## src/rtl/player_motion.sv

```systemverilog
// Player vertical motion: tracks the sampled wave surface once per video frame,
// rate-limited while surfing and ballistic while airborne.
module player_motion #(
    parameter int V_MIN      = 16,
    parameter int V_MAX      = 740,
    parameter int START_VPOS = 384,
    parameter int MAX_STEP   = 4,
    parameter int GRAV       = 1,
    parameter int VEL_MAX    = 12
) (
    input  logic       clock,
    input  logic       reset_n,
    input  logic       enable,
    input  logic       frame_tick,
    input  logic [9:0] wave_height,
    input  logic       wave_ready,
    output logic [9:0] p_vpos,
    output logic [1:0] char_frame,
    output logic       airborne,
    output logic       landed,
    output logic [7:0] air_frames
);

    typedef enum logic [1:0] {
        S_IDLE = 2'd0,
        S_SURF = 2'd1,
        S_AIR  = 2'd2
    } state_t;

    localparam logic [9:0]         VMIN_L  = 10'(V_MIN);
    localparam logic [9:0]         VMAX_L  = 10'(V_MAX);
    localparam logic [9:0]         START_L = 10'(START_VPOS);
    localparam logic [9:0]         STEP_L  = 10'(MAX_STEP);
    localparam logic signed [10:0] STEP_S  = 11'(MAX_STEP);
    localparam logic [7:0]         STEP8   = 8'(MAX_STEP);
    localparam logic [7:0]         GRAV_L  = 8'(GRAV);
    localparam logic [7:0]         VMAXV_L = 8'(VEL_MAX);

    state_t     r_state, w_state_n;
    logic [9:0] r_p_vpos, w_p_vpos_n;
    logic [1:0] r_char_frame, w_char_frame_n;
    logic       r_landed, w_landed_n;
    logic [7:0] r_air_frames, w_air_frames_n;
    logic [9:0] r_target, w_target_n;
    logic       r_target_valid, w_target_valid_n;
    logic [7:0] r_vel, w_vel_n;
    logic [7:0] r_air_cnt, w_air_cnt_n;

    logic signed [10:0] w_diff;
    logic [9:0]         w_clamped;
    logic [7:0]         w_vel_inc;
    logic [7:0]         w_vel_nx;
    logic [10:0]        w_sum;
    logic [7:0]         w_cnt_inc;

    assign w_clamped = (wave_height < VMIN_L) ? VMIN_L :
                       (wave_height > VMAX_L) ? VMAX_L : wave_height;
    assign w_diff    = $signed({1'b0, r_target}) - $signed({1'b0, r_p_vpos});
    assign w_vel_inc = r_vel + GRAV_L;
    assign w_vel_nx  = (w_vel_inc > VMAXV_L) ? VMAXV_L : w_vel_inc;
    assign w_sum     = {1'b0, r_p_vpos} + {3'b000, w_vel_nx};
    assign w_cnt_inc = (r_air_cnt == 8'hFF) ? 8'hFF : r_air_cnt + 8'd1;

    // NOTE: every next-state variable gets a default first, so no path leaves
    // one unassigned and no latch is inferred.
    always_comb begin
        w_state_n        = r_state;
        w_p_vpos_n       = r_p_vpos;
        w_char_frame_n   = r_char_frame;
        w_landed_n       = 1'b0;
        w_air_frames_n   = r_air_frames;
        w_vel_n          = r_vel;
        w_air_cnt_n      = r_air_cnt;
        w_target_n       = wave_ready ? w_clamped : r_target;
        w_target_valid_n = wave_ready | r_target_valid;

        if (!enable) begin
            w_state_n        = S_IDLE;
            w_p_vpos_n       = START_L;
            w_char_frame_n   = 2'd0;
            w_vel_n          = 8'd0;
            w_air_cnt_n      = 8'd0;
            w_target_valid_n = 1'b0;
        end else if (frame_tick) begin
            // The frame update always sees the target latched before this cycle.
            unique case (r_state)
                S_IDLE: begin
                    if (r_target_valid) begin
                        w_state_n      = S_SURF;
                        w_p_vpos_n     = START_L;
                        w_char_frame_n = 2'd0;
                    end
                end
                S_SURF: begin
                    if (w_diff > STEP_S) begin
                        w_p_vpos_n     = r_p_vpos + STEP_L;
                        w_vel_n        = STEP8;
                        w_air_cnt_n    = 8'd1;
                        w_state_n      = S_AIR;
                        w_char_frame_n = 2'd2;
                    end else if (w_diff > 11'sd0) begin
                        w_p_vpos_n     = r_target;
                        w_char_frame_n = 2'd2;
                    end else if (w_diff == 11'sd0) begin
                        w_char_frame_n = 2'd0;
                    end else begin
                        w_p_vpos_n     = (w_diff < -STEP_S) ? r_p_vpos - STEP_L : r_target;
                        w_char_frame_n = 2'd1;
                    end
                end
                S_AIR: begin
                    if (w_sum >= {1'b0, r_target}) begin
                        w_p_vpos_n     = r_target;
                        w_state_n      = S_SURF;
                        w_landed_n     = 1'b1;
                        w_air_frames_n = w_cnt_inc;
                        w_char_frame_n = 2'd0;
                        w_vel_n        = 8'd0;
                        w_air_cnt_n    = 8'd0;
                    end else begin
                        w_p_vpos_n     = w_sum[9:0];
                        w_vel_n        = w_vel_nx;
                        w_air_cnt_n    = w_cnt_inc;
                        w_char_frame_n = 2'd2;
                    end
                end
                default: w_state_n = S_IDLE;
            endcase
        end
    end

    // NOTE: state registers use non-blocking assignments so every register
    // samples the values from before this edge.
    always_ff @(posedge clock or negedge reset_n) begin
        if (!reset_n) begin
            r_state        <= S_IDLE;
            r_p_vpos       <= START_L;
            r_char_frame   <= 2'd0;
            r_landed       <= 1'b0;
            r_air_frames   <= 8'd0;
            r_target       <= START_L;
            r_target_valid <= 1'b0;
            r_vel          <= 8'd0;
            r_air_cnt      <= 8'd0;
        end else begin
            r_state        <= w_state_n;
            r_p_vpos       <= w_p_vpos_n;
            r_char_frame   <= w_char_frame_n;
            r_landed       <= w_landed_n;
            r_air_frames   <= w_air_frames_n;
            r_target       <= w_target_n;
            r_target_valid <= w_target_valid_n;
            r_vel          <= w_vel_n;
            r_air_cnt      <= w_air_cnt_n;
        end
    end

    assign p_vpos     = r_p_vpos;
    assign char_frame = r_char_frame;
    assign airborne   = (r_state == S_AIR);
    assign landed     = r_landed;
    assign air_frames = r_air_frames;

endmodule
```

## config.mk

```make
export PLATFORM = ihp-sg13g2
export DESIGN_NAME = player_motion
export DESIGN_NICKNAME = d
export VERILOG_FILES = /design/src/rtl/player_motion.sv
export SDC_FILE = /design/constraint.sdc
export NUM_CORES = 1
export LEC_CHECK = 0
export ABC_AREA = 1
export BUFFER_PORTS_ARGS = -buffer_cell sg13g2_buf_2
export CORE_MARGIN = 24
export CORE_UTILIZATION = 45
export CTS_CLUSTER_SIZE = 5
export DETAILED_ROUTE_END_ITERATION = 12
export PLACE_DENSITY_LB_ADDON = 0.15
export SLEW_MARGIN = 0
export SYNTH_ARGS = -nofsm -noshare
export SYNTH_HDL_FRONTEND = slang
export SYNTH_SLANG_ARGS = --single-unit
```

## constraint.sdc

```tcl
create_clock -name clock -period 3.15 [get_ports clock]
set_input_delay 0.315 -clock clock [delete_from_list [all_inputs] [get_ports clock]]
set_output_delay 0.315 -clock clock [all_outputs]
set_load 0.02 [all_outputs]
```

==> impl_metrics.json, run 1 <==
{
  "status": "finished, final reports clean",
  "cpMaxStageDelayCell": "nand4_1",
  "cp-end-kind": "register",
  "drive_gt1_share_pct": 12.6,
  "crit_fanout": 7,
  "syn-num-nets": 578,
  "crit_type": "register to register",
  "num_io_pins": 37,
  "slew_headroom_pct": 85.7,
  "route.detailed.drc": 0,
  "cts_hold_buf": 0,
  "cts_tree": "built",
  "maxCapViolCount": 0,
  "finalSetupTns_ps": 0,
  "synth_top_area_share_pct": 34.4,
  "leakage_nw": 462,
  "wl_metal2_um": 6820,
  "drv_fanout": 0,
  "n_antenna_cell": 0,
  "cts_root_buffer": "buf_4",
  "synth_area_um2": 6550,
  "dr_total_vias": 3536,
  "nWellTaps": 0,
  "postCtsSetupBuffers": 0,
  "path_delay_family": "simple AND/OR/NAND/NOR gates",
  "gp_congestion": 0.500,
  "grt_pass1_vias": 3528,
  "ys_types": 29,
  "num_rows": 31,
  "seq_area_frac_synth_pct": 34.4,
  "start_util_pct": 46.4,
  "slowest_delay_ps": 240,
  "vdd_drop_max_v": 0.0106,
  "ys_top_cells_by_area": "dfrbpq_1, nand2_1, nor2_1",
  "coreArea_um2": 14100,
  "antenna_found_initial": 0,
  "track_usage_pct": 6.59,
  "pwr_density_cell_nw_per_um2": 316,
  "period_minus_slack_ps": 2420,
  "grt_max_degree": 9,
  "setup_viol": 0,
  "die_height_um": 169,
  "crit_top_cell": "nand2_2",
  "cp.arrival_ps": 2530,
  "rsz0062_at_grt": "false",
  "yosys.area.top_type": "dfrbpq_1",
  "routed.top_layer": "Metal4",
  "first_iter_violations": 183,
  "grt_first_pass_wirelength_um": 21600,
  "nets": 626,
  "hp-class": "primary input to register",
  "tightest_slew_ps": 359,
  "grt_overflow": 0,
  "total_power_mw": 2.19,
  "portBuffers": 36,
  "wl_metal3_um": 5880,
  "post-route-period-util_pct": 76.9,
  "fin_worst_skew_ps": 10.3,
  "dr_wl_metal4_um": 521,
  "synthCells": 563,
  "htreeDepth": 3,
  "start_kind": "register",
  "ant_nets": 0,
  "path_clk_slew_ps": 50,
  "yosysWarnings": 1,
  "drv_slew": 0,
  "synth-seq-cells": 46,
  "cp_num_buf_inv": 1,
  "via_per_inst": 5.79,
  "finalHoldViolations": 0,
  "cts_inserted_buffers": 9,
  "clock_latency_ps": 240,
  "synth_area_per_cell_um2": 11.6,
  "first_pass_iters": 4,
  "dieArea_um2": 28400,
  "area_growth_pct": 5.84,
  "dp_hpwl_um": 10800,
  "path_cells": "nand2_2 -> xnor2_1 -> nand2_2 -> xnor2_1 -> nand2_2 -> nand2_2 -> nand2_2 -> nand2_2 -> nand4_1 -> nor2_2 -> xnor2_1 -> nor2_1 -> a21oi_2 -> nand2_2 -> nand2_2 -> and3_1 -> buf_1 -> nand2_1 -> o21ai_1",
  "routed_wl_um": 13200,
  "fmax_ghz": 0.413,
  "clock_tree.buffer_depth": 2,
  "cp.required_ps": 3260,
  "ctsResizeCount": 0,
  "die_width_um": 169,
  "routedWlPerCell_um": 21.6,
  "cts.sinks": 46
}
-- synth_stat cells --
library cell,number
nor2_2,4
a21o_1,1
nor4_1,1
nand2_1,155
nor2b_2,1
nand2b_1,4
a21oi_1,16
xnor2_1,22
nor2_1,85
nor2b_1,7
buf_8,2
a21oi_2,3
nand3_1,42
dfrbpq_1,46
buf_2,5
o21ai_1,38
nor3_1,5
buf_4,2
xor2_1,4
inv_2,4
inv_1,72
buf_16,1
and3_1,1
nand4_1,5
or2_1,2
nand2_2,19
a22oi_1,7
buf_1,6
nand3b_1,3
-- stage by stage --
| stage | utilization (%) | setup WS, ps | instances | area (µm²) | hold WS, ps |
|---|---|---|---|---|---|
| after global placement | 48.1 | 785 | 600 | 6790 | 289 |
| after floorplan | - | 1230 | 563 | 6550 | 272 |
| final | 49.1 | 728 | 611 | 6930 | 232 |
| after global routing | 49.1 | 425 | 611 | 6930 | 218 |
| after CTS | 49.1 | 713 | 611 | 6930 | 216 |
| after detailed placement | 48.1 | 735 | 600 | 6790 | 290 |
-- cell families after synthesis --
| kind of cell | after synthesis | share of synthesized area [%] |
|---|---|---|
| AOI/OAI and AO/OA | 65 | 9.50 |
| xor gates and xnor gates | 26 | 5.76 |
| buffers and inverters | 92 | 9.64 |
| DFF | 46 | 34.4 |
| and+or+nand+nor | 334 | 40.7 |
-- power breakdown --
group | switching [mW] | internal, mW
clock | 0.142 | 0.107
combinational | 0.578 | 0.334
sequential | 0.0780 | 0.951
total | 0.798 | 1.39
-- final cells by class --
cell class / count / area, µm²
Clock inverter: 2 / 10.9
Timing Repair Buffer: 53 / 452
Clock buffer: 9 / 131
Sequential cell: 46 / 2250
Multi-Input combinational cell: 425 / 3670
Fill cell: 926 / 7190
Inverter: 76 / 421
-- metal layers --
layer | global-route usage (%) | vias to the layer above
Metal2 | 16.6 | 1559
Metal4 | 0 | 0
Metal3 | 10.4 | 91
Metal1 | - | 1886
Metal5 | 0 | -
-- state kept, by name, indices dropped and copies added (netlist names) --
register        count
landed              1
p_vpos             10
r_vel               4
air_frames          8
r_air_cnt           8
r_target           10
r_target_valid      1
r_state             2
char_frame          2
-- path summary, 6_finish.rpt --
check / from / endpoint / slack, ps / cells past startpoint
hold / removal: wave_height[8] / r_target[8]$_DFFE_PN1P_ / 230 / 2
max in group asynchronous: reset_n / r_air_cnt[2]$_DFFE_PN0P_ / 2170 / 4
setup reg to reg: r_vel[0]$_DFFE_PN0P_ / air_frames[5]$_DFFE_PN0P_ / 730 / 19
hold reg to reg: air_frames[4]$_DFFE_PN0P_ / air_frames[4]$_DFFE_PN0P_ / 300 / 2
setup / recovery: r_vel[0]$_DFFE_PN0P_ / air_frames[5]$_DFFE_PN0P_ / 730 / 19
min in group asynchronous: reset_n / p_vpos[9]$_DFFE_PN0P_ / 320 / 1
-- placed cells by master, fill, tap and decap left out --
master and count:
xor2_1 4, nor2b_2 1, buf_2 37, dfrbpq_1 46
nor2_1 85, nor3_1 5, nand3_1 42, a21oi_1 16
nand4_1 5, nand2_1 155, nand3b_1 3, nand2_2 19
nor2_2 4, o21ai_1 38, xnor2_1 22, nand2b_1 4
inv_2 4, nor4_1 1, nor2b_1 7, or2_1 2
a22oi_1 7, inv_1 74, buf_4 9, buf_1 16
a21oi_2 3, a21o_1 1, and3_1 1
(Power assumes the default switching activity.)
==> inputs of run 2 (changes only) <==
- clock period: 3.15 -> 2.3 ns (I/O delays scaled with it)
==> run 2 against run 1 <==
Compared with the run above: hold slack got worse by 73 ps; final area rose by 9.2%; non-clock buffer count rose by 59; critical path depth rose by 3; core utilization rose by 4.5 points; sequential power rose by 35%; via count rose by 5.3%; cell count rose by 9.7%; setup slack got worse by 600 ps; largest cell class unchanged; largest power group is now combinational cells.
==> impl_metrics.json, run 2 (synthesis gave the netlist of run 1 again) <==
{
  "period_minus_slack_ps": 2170,
  "start_util_pct": 46.4,
  "grt_max_degree": 9,
  "rrSetupSlack_ps": 130,
  "nets": 685,
  "pwr_density_cell_nw_per_um2": 421,
  "vdd_drop_max_v": 0.00801,
  "hp-class": "primary input to register",
  "cts_inserted_buffers": 9,
  "grt_use_metal2_pct": 16.0,
  "power_switching_mw": 1.15,
  "whs_endpoint": "r_target[8]$_DFFE_PN1P_",
  "crit_type": "register to register",
  "routedWlPerCell_um": 21.1,
  "path_clk_slew_ps": 50,
  "slowest_delay_ps": 200,
  "fmax_ghz": 0.461,
  "rsz0062_at_grt": "true",
  "fin_ws_ps": 129,
  "fin_worst_skew_ps": 9.91,
  "path_delay_family": "simple AND/OR/NAND/NOR gates",
  "design_area_um2": 7570,
  "die_width_um": 169,
  "internal_power_mw": 2.04,
  "finalNonFillerCells": 670,
  "setup_viol": 0,
  "dp_cells": 624,
  "via_per_inst": 5.56,
  "cts_hold_buf": 0,
  "drive_gt1_share_pct": 18.1,
  "swShare_pct": 36.0,
  "multiInputGateArea_um2": 3740,
  "dieArea_um2": 28400,
  "grt_first_pass_wirelength_um": 21900,
  "reg2reg_to": "p_vpos[6]$_DFFE_PN0P_",
  "clock_latency_ps": 240,
  "area_growth_pct": 15.6,
  "track_usage_pct": 6.62,
  "final_cell_mix": "nand2_1, nor2_1, inv_1",
  "antenna_found_initial": 0,
  "ant_nets": 0,
  "routed_wl_um": 14100,
  "cpMaxStageDelayCell": "dfrbpq_2",
  "combPwrFrac_pct": 46.0,
  "grt_overflow": 0,
  "first_pass_iters": 4,
  "cts.sinks": 46,
  "route.detailed.drc": 0,
  "drv_slew": 0,
  "rr_worst_depth": 22,
  "htreeDepth": 3,
  "n_antenna_cell": 0,
  "dp_slack_ps": 68.5,
  "grt_pass1_vias": 3574,
  "first_iter_violations": 170,
  "tightest_slew_ps": 354,
  "final_util_pct": 53.6,
  "cp.arrival_ps": 2290,
  "dr_total_vias": 3723,
  "portBuffers": 36,
  "path_cells": "inv_2 -> nand2_2 -> nor2b_2 -> nor2_2 -> o21ai_1 -> nand2_2 -> nand2_2 -> nand2_2 -> nand2_2 -> nand4_1 -> nor2_2 -> nand3_1 -> nand2_2 -> a21oi_2 -> nand2_2 -> nand2_2 -> nand2_2 -> nor2_1 -> nor2_1 -> nand2_1 -> nand2_1 -> nand2_1",
  "r2r_start": "r_vel[0]$_DFFE_PN0P_",
  "coreArea_um2": 14100,
  "grt_use_metal3_pct": 11.0,
  "cp_num_buf_inv": 1,
  "cp.required_ps": 2420,
  "hold_depth": 2,
  "fill_cells": 864,
  "cts_root_buffer": "buf_4",
  "cts_tree": "built",
  "layout_commonest_cell": "nand2_1",
  "min_from": "wave_height[8]",
  "top_usage_layer": "Metal2",
  "place_area_um2": 7040,
  "num_rows": 31,
  "finalHoldViolations": 0,
  "die_height_um": 169,
  "slew_headroom_pct": 85.9,
  "leakage_nw": 437,
  "regArea_um2": 2270,
  "drv_fanout": 0,
  "gp_congestion": 0.514,
  "num_io_pins": 37,
  "nWellTaps": 0,
  "clock_tree.buffer_depth": 2,
  "seqPwrFrac_pct": 43.6,
  "start_kind": "register",
  "use_metal4_pct": 0.0788,
  "crit_fanout": 6,
  "clock_power_share_pct": 10.5,
  "cp-end-kind": "register",
  "status": "finished, final reports clean",
  "post-route-period-util_pct": 94.4,
  "crit_top_cell": "nand2_2",
  "dp_hpwl_um": 11200,
  "maxCapViolCount": 0
}
==> run 2: power groups by stage <==
| stage | sequential, mW | combinational, mW | clock [mW] |
|---|---|---|---|
| 2_1_floorplan | 1.44 | 0.911 | 0 |
| 3_3_place_gp | 1.40 | 1.34 | 0 |
| 3_5_place_dp | 1.40 | 1.35 | 0 |
| 4_1_cts | 1.39 | 1.36 | 0.347 |
| 5_1_grt | 1.41 | 1.64 | 0.383 |
| 6_report | 1.39 | 1.47 | 0.334 |
==> run 2: layout make-up <==
cell class	count	area share, %
Timing Repair Buffer	112	13.2
Inverter	76	5.63
Clock buffer	9	1.72
Clock inverter	2	0.144
Sequential cell	46	29.9
Multi-Input combinational cell	425	49.4
==> run 2: per-layer routing <==
metal / wire length, µm / part of all wire, %
Metal4: 510 / 3.6
Metal2: 7340 / 52
Metal5: 0 / 0
Metal3: 6270 / 44
==> run 2: how the worst max path moves through the flow <==
stage | start | endpoint | slack, ps | cells after the start
2_1_floorplan | r_vel[0]$_DFFE_PN0P_ | air_frames[6]$_DFFE_PN0P_ | 380 | 21
3_3_place_gp | r_vel[1]$_DFFE_PN0P_ | air_frames[5]$_DFFE_PN0P_ | 140 | 22
3_5_place_dp | r_vel[1]$_DFFE_PN0P_ | r_air_cnt[1]$_DFFE_PN0P_ | 70 | 20
4_1_cts | r_vel[1]$_DFFE_PN0P_ | r_air_cnt[1]$_DFFE_PN0P_ | 40 | 20
5_1_grt | r_vel[0]$_DFFE_PN0P_ | r_vel[0]$_DFFE_PN0P_ | -60 | 23
6_report | r_vel[0]$_DFFE_PN0P_ | p_vpos[6]$_DFFE_PN0P_ | 130 | 22
==> run 2: timing repair <==
action,in CTS,in global routing
setup buffers,0,36
setup endpoints to repair,0,34
resized for setup,0,35
==> run 2: through the flow <==
stage / hold slack [ps] / power [mW] / TNS, ps
after floorplan: 272 / 2.35 / 0
after global placement: 286 / 2.74 / 0
after detailed placement: 287 / 2.76 / 0
after CTS: 146 / 3.09 / 0
after global routing: 140 / 3.43 / -930
final: 159 / 3.19 / 0
==> inputs of run 3 (changes only) <==
- CORE_UTILIZATION: 45 -> 60
==> run 3 against run 2 <==
Compared with the run above: clock skew fell by 1.7 ps; clock power fell by 5%; sequential cell count is the same; routed wire length is 3.0% lower; setup slack worse by 20 ps; hold slack lost 16 ps; critical path type unchanged; largest power group unchanged; highest routed layer is now Metal5.
==> impl_metrics.json, run 3 (synthesis gave the netlist of run 1 again) <==
{
  "status": "finished, final reports clean",
  "cts_hold_buf": 0,
  "finalHoldViolations": 0,
  "ant_nets": 0,
  "path_clk_slew_ps": 50,
  "num_rows": 26,
  "pwr_density_cell_nw_per_um2": 416,
  "tightest_slew_ps": 319,
  "drv_slew": 0,
  "vdd_drop_max_v": 0.00597,
  "start_kind": "register",
  "drive_gt1_share_pct": 19.1,
  "slew_headroom_pct": 87.3,
  "post-route-period-util_pct": 95.3,
  "crit_fanout": 5,
  "setup_viol": 0,
  "grt_first_pass_wirelength_um": 21600,
  "regArea_um2": 2260,
  "nets": 680,
  "drv_fanout": 0,
  "cp.required_ps": 2400,
  "cts.sinks": 46,
  "dp_slack_ps": 21.5,
  "dp_cells": 616,
  "start_util_pct": 64.0,
  "wl_metal3_um": 6130,
  "cp.arrival_ps": 2290,
  "fill_cells": 490,
  "period_minus_slack_ps": 2190,
  "first_pass_iters": 5,
  "hp-class": "primary input to register",
  "total_power_mw": 3.14,
  "track_usage_pct": 7.78,
  "cp-end-kind": "register",
  "die_height_um": 152,
  "final_cell_mix": "nand2_1, nor2_1, inv_1",
  "cts_tree": "built",
  "fin_worst_skew_ps": 8.24,
  "dp_hpwl_um": 10900,
  "nWellTaps": 0,
  "die_width_um": 152,
  "cts_root_buffer": "buf_4",
  "routed.top_layer": "Metal5",
  "area_growth_pct": 15.4,
  "dieArea_um2": 23300,
  "finalNonFillerCells": 665,
  "n_antenna_cell": 0,
  "gp_congestion": 0.510,
  "first_iter_violations": 250,
  "routed_wl_um": 13700,
  "leakage_nw": 210,
  "routedWlPerCell_um": 20.6,
  "clock_tree.buffer_depth": 2,
  "portBuffers": 36,
  "layout_commonest_cell": "nand2_1",
  "fmax_ghz": 0.456,
  "dr_total_vias": 3833,
  "rsz0062_at_grt": "true",
  "route.detailed.drc": 0,
  "dr_wl_metal4_um": 892,
  "multiInputGateArea_um2": 3770,
  "grt_pass1_vias": 3668,
  "crit_type": "register to register",
  "grt_max_degree": 9,
  "cts_inserted_buffers": 9,
  "fin_ws_ps": 109,
  "num_io_pins": 37,
  "antenna_found_initial": 0,
  "maxCapViolCount": 0,
  "via_per_inst": 5.76,
  "coreArea_um2": 10200,
  "clock_latency_ps": 230,
  "htreeDepth": 3,
  "final_util_pct": 73.8,
  "grt_overflow": 0,
  "wl_metal2_um": 6660
}
-- run 3: path summary, 6_finish.rpt --
check	startpoint	endpoint	slack, ps	cells after the start
worst max register to register	r_vel[3]$_DFFE_PN0P_	air_frames[3]$_DFFE_PN0P_	110	22
worst min register to register	air_frames[4]$_DFFE_PN0P_	air_frames[4]$_DFFE_PN0P_	300	2
worst max-delay path	r_vel[3]$_DFFE_PN0P_	air_frames[3]$_DFFE_PN0P_	110	22
max in group asynchronous	reset_n	r_air_cnt[7]$_DFFE_PN0P_	1420	4
worst min-delay path	wave_height[8]	r_target[8]$_DFFE_PN1P_	140	2
min in group asynchronous	reset_n	p_vpos[9]$_DFFE_PN0P_	230	1
-- run 3: area by class of cell --
| type | instances | area share [%] |
|---|---|---|
| Sequential cell | 46 | 30.0 |
| Multi-Input combinational cell | 425 | 49.9 |
| Inverter | 76 | 5.69 |
| Clock buffer | 9 | 1.73 |
| Clock inverter | 2 | 0.144 |
| Timing Repair Buffer | 107 | 12.6 |
-- run 3: power breakdown --
part / internal, mW / switching [mW] / total, mW
combinational: 0.552 / 0.877 / 1.43
clock: 0.146 / 0.170 / 0.317
sequential: 1.31 / 0.0911 / 1.40
-- run 3: timing repair --
item | in CTS | in global routing
setup buffers | 1 | 37
resized for setup | 0 | 48
setup endpoints to repair | 1 | 33
pin swaps | 0 | 21
-- run 3: layer usage --
metal / up-vias / GRT usage, %
Metal3: 152 / 12.9
Metal2: 1676 / 18.4
Metal5: - / 0
Metal1: 2003 / -
Metal4: 2 / 0.424
-- run 3: metrics by stage --
step | TNS (ps) | hold slack [ps] | instance area, µm²
6_report | 0 | 143 | 7560
5_1_grt | -940 | 123 | 7560
4_1_cts | 0 | 129 | 7080
3_5_place_dp | 0 | 291 | 6930
3_3_place_gp | 0 | 288 | 6930
2_1_floorplan | 0 | 272 | 6550
-- run 3: critical path: stages, from the launching register on --
cell	delay, ps
dfrbpq_1	190
nand2_2	60
nand2_1	70
nor2b_2	100
nor2_2	50
o21ai_1	170
nand2_2	90
nand2_2	40
nand2_2	60
nand2_2	50
nand3_1	160
nand2_1	100
buf_1	90
a21oi_1	70
a21oi_2	70
nand2_2	50
nand2_2	40
nand2_2	80
nand2_2	90
and3_2	210
buf_8	100
nand2_1	60
o21ai_1	50
